[src/rtl/pipe_stage_skid_reg.sv]
// pipe_stage_skid_reg
// Handshaked pipeline-stage register placed between two pipeline stages.
// With SKID_EN=1 it holds up to two entries (main + skid) so that up_ready
// comes straight from a flop and the downstream stall path is cut. With
// SKID_EN=0 it is a single register with a combinational up_ready.
// Flush empties the stage and restores BUBBLE_DATA. Two saturating counters
// record stall and bubble cycles.
//
// Handshake: a transfer happens on a rising edge where valid && ready.
// Once dn_valid is high it stays high until dn_ready is seen, except on
// flush or reset. dn_data is stable while dn_valid && !dn_ready.
//
// Ports:
//   clk        rising-edge clock
//   rst        asynchronous active-high reset
//   flush      squash all held entries this cycle
//   up_valid   upstream payload valid
//   up_ready   stage can accept a payload
//   up_data    upstream payload
//   dn_valid   head entry valid
//   dn_ready   downstream accepts
//   dn_data    head payload, BUBBLE_DATA when !dn_valid
//   occupancy  number of held entries (0..2)
//   stall_cnt  cycles with dn_valid && !dn_ready (saturating)
//   bubble_cnt cycles with dn_ready && !dn_valid (saturating)
//   clr_cnt    synchronous clear of both counters
module pipe_stage_skid_reg #(
    parameter int unsigned       DATA_W      = 256,
    parameter bit                SKID_EN     = 1'b1,
    parameter logic [DATA_W-1:0] BUBBLE_DATA = {DATA_W{1'b0}},
    parameter int unsigned       CNT_W       = 32
) (
    input  logic              clk,
    input  logic              rst,
    input  logic              flush,
    input  logic              up_valid,
    output logic              up_ready,
    input  logic [DATA_W-1:0] up_data,
    output logic              dn_valid,
    input  logic              dn_ready,
    output logic [DATA_W-1:0] dn_data,
    output logic [1:0]        occupancy,
    output logic [CNT_W-1:0]  stall_cnt,
    output logic [CNT_W-1:0]  bubble_cnt,
    input  logic              clr_cnt
);

    // Encoding equals the number of held entries, so occupancy is the state.
    typedef enum logic [1:0] {
        EMPTY = 2'd0,
        ONE   = 2'd1,
        FULL  = 2'd2
    } state_t;

    state_t            state;
    state_t            state_nxt;
    logic [DATA_W-1:0] main_q;
    logic [DATA_W-1:0] main_nxt;
    logic [DATA_W-1:0] skid_q;
    logic [DATA_W-1:0] skid_nxt;
    logic              full_q;
    logic              up_fire;
    logic              dn_fire;

    // With the skid enabled up_ready is a pure flop output; without it the
    // single register may refill in the same cycle it drains.
    assign up_ready = SKID_EN ? !full_q : (!dn_valid || dn_ready);
    assign up_fire  = up_valid && up_ready;
    assign dn_fire  = dn_valid && dn_ready;

    // State register
    always_ff @(posedge clk or posedge rst) begin
        if (rst) begin
            state  <= EMPTY;
            main_q <= BUBBLE_DATA;
            skid_q <= BUBBLE_DATA;
            full_q <= 1'b0;
        end else begin
            state  <= state_nxt;
            main_q <= main_nxt;
            skid_q <= skid_nxt;
            full_q <= (state_nxt == FULL);
        end
    end

    // Next-state logic; flush overrides every transition and discards any
    // payload fired into the stage in the same cycle.
    always_comb begin
        state_nxt = state;
        main_nxt  = main_q;
        skid_nxt  = skid_q;
        if (flush) begin
            state_nxt = EMPTY;
            main_nxt  = BUBBLE_DATA;
            skid_nxt  = BUBBLE_DATA;
        end else begin
            case (state)
                EMPTY: begin
                    if (up_fire) begin
                        state_nxt = ONE;
                        main_nxt  = up_data;
                    end
                end
                ONE: begin
                    if (up_fire && dn_fire) begin
                        main_nxt = up_data;
                    end else if (up_fire) begin
                        // Only reachable with SKID_EN=1.
                        state_nxt = FULL;
                        skid_nxt  = up_data;
                    end else if (dn_fire) begin
                        state_nxt = EMPTY;
                        main_nxt  = BUBBLE_DATA;
                    end
                end
                FULL: begin
                    // up_ready is low here, so only a drain can happen.
                    if (dn_fire) begin
                        state_nxt = ONE;
                        main_nxt  = skid_q;
                        skid_nxt  = BUBBLE_DATA;
                    end
                end
                default: begin
                    state_nxt = EMPTY;
                    main_nxt  = BUBBLE_DATA;
                    skid_nxt  = BUBBLE_DATA;
                end
            endcase
        end
    end

    // Outputs; the mux keeps dn_data at the bubble payload whenever empty.
    always_comb begin
        dn_valid  = (state != EMPTY);
        dn_data   = dn_valid ? main_q : BUBBLE_DATA;
        occupancy = state;
    end

    // Saturating performance counters; clear wins over increment.
    always_ff @(posedge clk or posedge rst) begin
        if (rst) begin
            stall_cnt  <= '0;
            bubble_cnt <= '0;
        end else if (clr_cnt) begin
            stall_cnt  <= '0;
            bubble_cnt <= '0;
        end else begin
            if (dn_valid && !dn_ready && (stall_cnt != {CNT_W{1'b1}})) begin
                stall_cnt <= stall_cnt + 1'b1;
            end
            if (dn_ready && !dn_valid && (bubble_cnt != {CNT_W{1'b1}})) begin
                bubble_cnt <= bubble_cnt + 1'b1;
            end
        end
    end

endmodule

[config.mk]
export PLATFORM = ihp-sg13g2
export DESIGN_NAME = pipe_stage_skid_reg
export DESIGN_NICKNAME = d
export VERILOG_FILES = /design/src/rtl/pipe_stage_skid_reg.sv
export SDC_FILE = /design/constraint.sdc
export NUM_CORES = 2
export LEC_CHECK = 0
export ABC_AREA = 1
export BUFFER_PORTS_ARGS = -buffer_cell sg13g2_buf_2
export CORE_ASPECT_RATIO = 1.4
export CORE_UTILIZATION = 44
export CTS_BUF_LIST = sg13g2_buf_4 sg13g2_buf_8
export DETAILED_ROUTE_END_ITERATION = 10
export PLACE_DENSITY = 0.69
export SETUP_SLACK_MARGIN = 0.05
export SLEW_MARGIN = 10
export SYNTH_ARGS = -nofsm -noshare
export SYNTH_HDL_FRONTEND = slang
export SYNTH_SLANG_ARGS = --single-unit
export TNS_END_PERCENT = 100
[constraint.sdc]
create_clock -name clk -period 15.1 [get_ports clk]
set_input_delay 2.265 -clock clk [delete_from_list [all_inputs] [get_ports clk]]
set_output_delay 2.265 -clock clk [all_outputs]
set_load 0.02 [all_outputs]
* After elaboration in Yosys (flattened, before gate mapping)
Index checks and enable logic that the tools add are counted.
Storage, ports and cells: bits of input ports 262, logic and storage cells 58, register bits after elaboration 579, output and inout port bits 324
Operators by class: multiplexer cells 22, eq/ne operators 12, add/subtract/negate cells 2, reduce and logical (&&, ||, !) cells 16
Operator list (number):
- $mux 256 | 9
- $pmux 256 s3 | 2
- $mux 32 | 4
- $add 32x1->32 const B | 2
- $ne 32x32->1 const B | 2
- $mux 2 | 6
- $ne 3x3->1 const B | 4
- $ne 4x4->1 const B | 2
- $reduce_and 4->1 | 2
- $logic_and 1x1->1 | 7
- $pmux 2 s3 | 1
- $reduce_bool 2->1 | 3
- $eq 2x2->1 const B | 2
- $logic_not 1->1 | 3
- $eq 2x1->1 const B | 1
- $logic_not 2->1 | 1
- $ne 2x2->1 const B | 1

* Depth between registers and ports, before layout
depth after elaboration 8, gate-level depth with buffers 24, mapped depth without buffers 17

* Worst setup path after synthesis
Ideal clock, no wire load.
path type in2reg, start in up_valid, end reg skid_q[149], required time 14.976 ns, data arrival time 3.325 ns, cell stages on the path 12, buffers on the path 5, path slack 11.651 ns, library setup time 0.124 ns, cells stage by stage nor2b_1 nand2_1 nand2_1 nand2_1 inv_1 buf_1 a221oi_1 buf_1 buf_1 buf_1 buf_1 o21ai_1
Between the ends: longest elaborated chain between the ends 4, elaborated cells on any way between the ends 5, classes of those cells eq/ne (2); reduce/logical (3)
Ends and longest elaborated chain:
- from (decl) | line 36 | input logic up_valid,
- $logic_and 1x1->1 (*) | line 68 | assign up_fire = up_valid && up_ready;
- $logic_and 1x1->1 | line 105 | if (up_fire && dn_fire) begin
- $ne 3x3->1 (no source line)
- $reduce_and 4->1 (no source line) (*)
- to (signal assigned) | line 81 | skid_q <= skid_nxt;
- to (decl) | line 59 | logic [DATA_W-1:0] skid_q;
Mark *: on every way between the ends. The rest lies on a longest branch, timed or not. A chain may end at the register's enable or synchronous reset.

==> run metrics <==
Setup crit end kind output port; Least-Margin Pin Slew 0.517 ns; n_diodes 0; syn nets 3633; critical path required time 12.83 ns; Starting Density 44.3%; TritonCTS Sinks 578; first-pass GRT wire length 182000 um; cell mode on critical path buf_1; Layout Nets 4485; CP Max Fanout 8; Setup Crit Path Kind flop to output port; wire length on Metal2 63400 um; ys flop type dfrbpq_1; RD Place Congestion 0.653; clk_skew 0.0113 ns; DR vias/cell 5.92; Post-DRT Antenna Nets 0; power per cell area 61.4 nW/um^2; Tmin final 4.78 ns; CTS resizes 0; pins over their fanout limit 1; Max stage delay on crit path 0.25 ns; crit path launch type flop; synth-to-layout area growth 17.2%; Max Cap Viol 0; crit path from full_q$_DFF_PP0_; Lkg Pwr 3750 nW; placed cell area 57200 um^2; Worst R2R Setup Slack 10.70 ns; hpwl dp 101000 um; syn_area_per_cell 15.1 um^2; worst reg2reg path endpoint stall_cnt[18]$_DFFE_PP0P_; share of layout cells above drive strength 1 16.5%; GR Util All Layers 11.0%; die area 141000 um^2; DP Cell Count 4131; number of port buffers 585; global route overflow 0; Post-CTS Setup Repair Bufs 0; # IOs 586; Die X 322 um; Max Root-Sink Buffers 3; drt drc 0; Clock transition at path regs 0.03 ns; initial antenna violation count 0; FF-to-FF Start stall_cnt[0]$_DFFE_PP0P_; Max Clock Freq 209 MHz; unrepaired setup endpoints after global routing false; Seq/Total Area, Yosys 55.7%; Worst VDD drop 1000 uV; final setup violation count 0; total negative slack 0 ns; final non-filler cell total 4230; CP endpoint dn_data[160]; count of final hold-check violations 0; pin count of the biggest net entering global routing 17; worst skew pair latency 0.37 ns; Core ar. 115000 um^2; H-tree levels 4; crit share post-route 31.7%; CTS tree done; Metal3 WL post-DR 55000 um; vias in the first global route 25162; Initial DRC Count 1365; Synth Register Bits 578; commonest non-fill, non-tap cell in the layout buf_2; pre-CTS setup slack 9.99 ns; synth warn 1; failing checks fanout limit; cts bufs inserted 90; Netlist Area Pre-Place 50800 um^2; Via Count 25029; Routed wire per std cell 28.9 um; Finished Cell Area 59500 um^2; Core Util, Final 51.9%; Post-Synthesis Cells 3371; status finished, violations left; commonest cells after routing, fill and taps aside buf_2, dfrbpq_1, inv_1; Critical Path AT 2.52 ns; CP max-delay cell dfrbpq_1; CTS root buf buf_8; TAP cells 0; cell depth of the worst flop-to-flop path 20; CP Cell Sequence nor2_1 > buf_1 > buf_1 > buf_1 > buf_1 > buf_1 > buf_1 > buf_1 > buf_1 > buf_1 > nor2_1 > buf_2; # hold bufs at CTS 0; Hold Path Class flop to flop; fin worst setup slack 10.32 ns; Worst slew margin 79.4%; count of different cell masters after synthesis 26; FP Rows 106; die height 437 um; Pre-antenna DRT Iters 5; Slew Limit Fails 0; Post-Route WL 122000 um; Metal4 routed WL 3590 um
-- worst min-delay path by stage --
stage / cells after the start / from / slack [ns] / endpoint
4_1_cts: 2 / bubble_cnt[1]$_DFFE_PP0P_ / 0.30 / bubble_cnt[1]$_DFFE_PP0P_
5_1_grt: 2 / skid_q[228]$_DFFE_PP0P_ / 0.31 / skid_q[228]$_DFFE_PP0P_
3_5_place_dp: 2 / bubble_cnt[1]$_DFFE_PP0P_ / 0.29 / bubble_cnt[1]$_DFFE_PP0P_
3_3_place_gp: 2 / bubble_cnt[1]$_DFFE_PP0P_ / 0.29 / bubble_cnt[1]$_DFFE_PP0P_
6_report: 2 / skid_q[136]$_DFFE_PP0P_ / 0.30 / skid_q[136]$_DFFE_PP0P_
2_1_floorplan: 2 / main_q[0]$_DFFE_PP0P_ / 0.27 / main_q[0]$_DFFE_PP0P_
-- cell usage after synthesis, drive strengths merged (10+ instances only) --
library cell / count / area, um^2
o21ai: 348 / 3160
inv: 565 / 3080
a21oi: 231 / 2100
nor2b: 12 / 109
a22oi: 215 / 2330
nand3: 345 / 3130
xor2: 10 / 145
nand4: 70 / 762
buf: 297 / 2340
xnor2: 12 / 174
nor2: 292 / 2120
nand2: 358 / 2610
nor3: 21 / 278
dfrbpq: 578 / 28300
-- per-layer routing --
layer   part of all wire (%)  track usage [%]
Metal5                     0                0
Metal4                   2.9            0.216
Metal3                    45             17.9
Metal2                    52             26.7
-- worst max-delay path: cells and delay by family, from the launching register on --
| kind | cells | cell delay [ns] |
|---|---|---|
| buffers and inverters | 10 | 1.71 |
| and+or+nand+nor | 2 | 0.18 |
| DFF | 1 | 0.25 |
-- flip-flops by register name (all words and copies together) (netlist names) --
register / flops
occupancy: 1
full_q: 1
stall_cnt: 32
main_q: 256
skid_q: 256
bubble_cnt: 32
-- cell families (layout without fill, tap and decap cells) --
family / after synthesis / count (layout) / synth area share [%]
AND/OR/NAND/NOR: 1114 / 1114 / 18.0
XOR/XNOR: 22 / 22 / 0.628
buffers and inverters: 862 / 1721 / 10.7
AO/OA/AOI/OAI: 795 / 795 / 15.0
flip-flops: 578 / 578 / 55.7
-- through the flow --
| step | hold WS (ns) | power [mW] |
|---|---|---|
| floorplan | 0.266 | 2.68 |
| global placement | 0.286 | 2.80 |
| detailed placement | 0.289 | 2.81 |
| CTS | 0.297 | 3.66 |
| global route | 0.309 | 3.78 |
| finish | 0.297 | 3.65 |
-- cell type report --
class                      count  area, um^2
clock buffer                  99        2340
fill                        6615       55300
inverter                     565        3080
multi-input combinational   1931       17100
sequential                   578       28300
timing repair buffer        1057        8730
-- power breakdown --
group | switching, mW | internal (mW)
logic | 0.323 | 0.152
clock network | 0.381 | 0.481
registers | 0.0306 | 2.28
No activity file was read; power rests on OpenSTA's default activity.
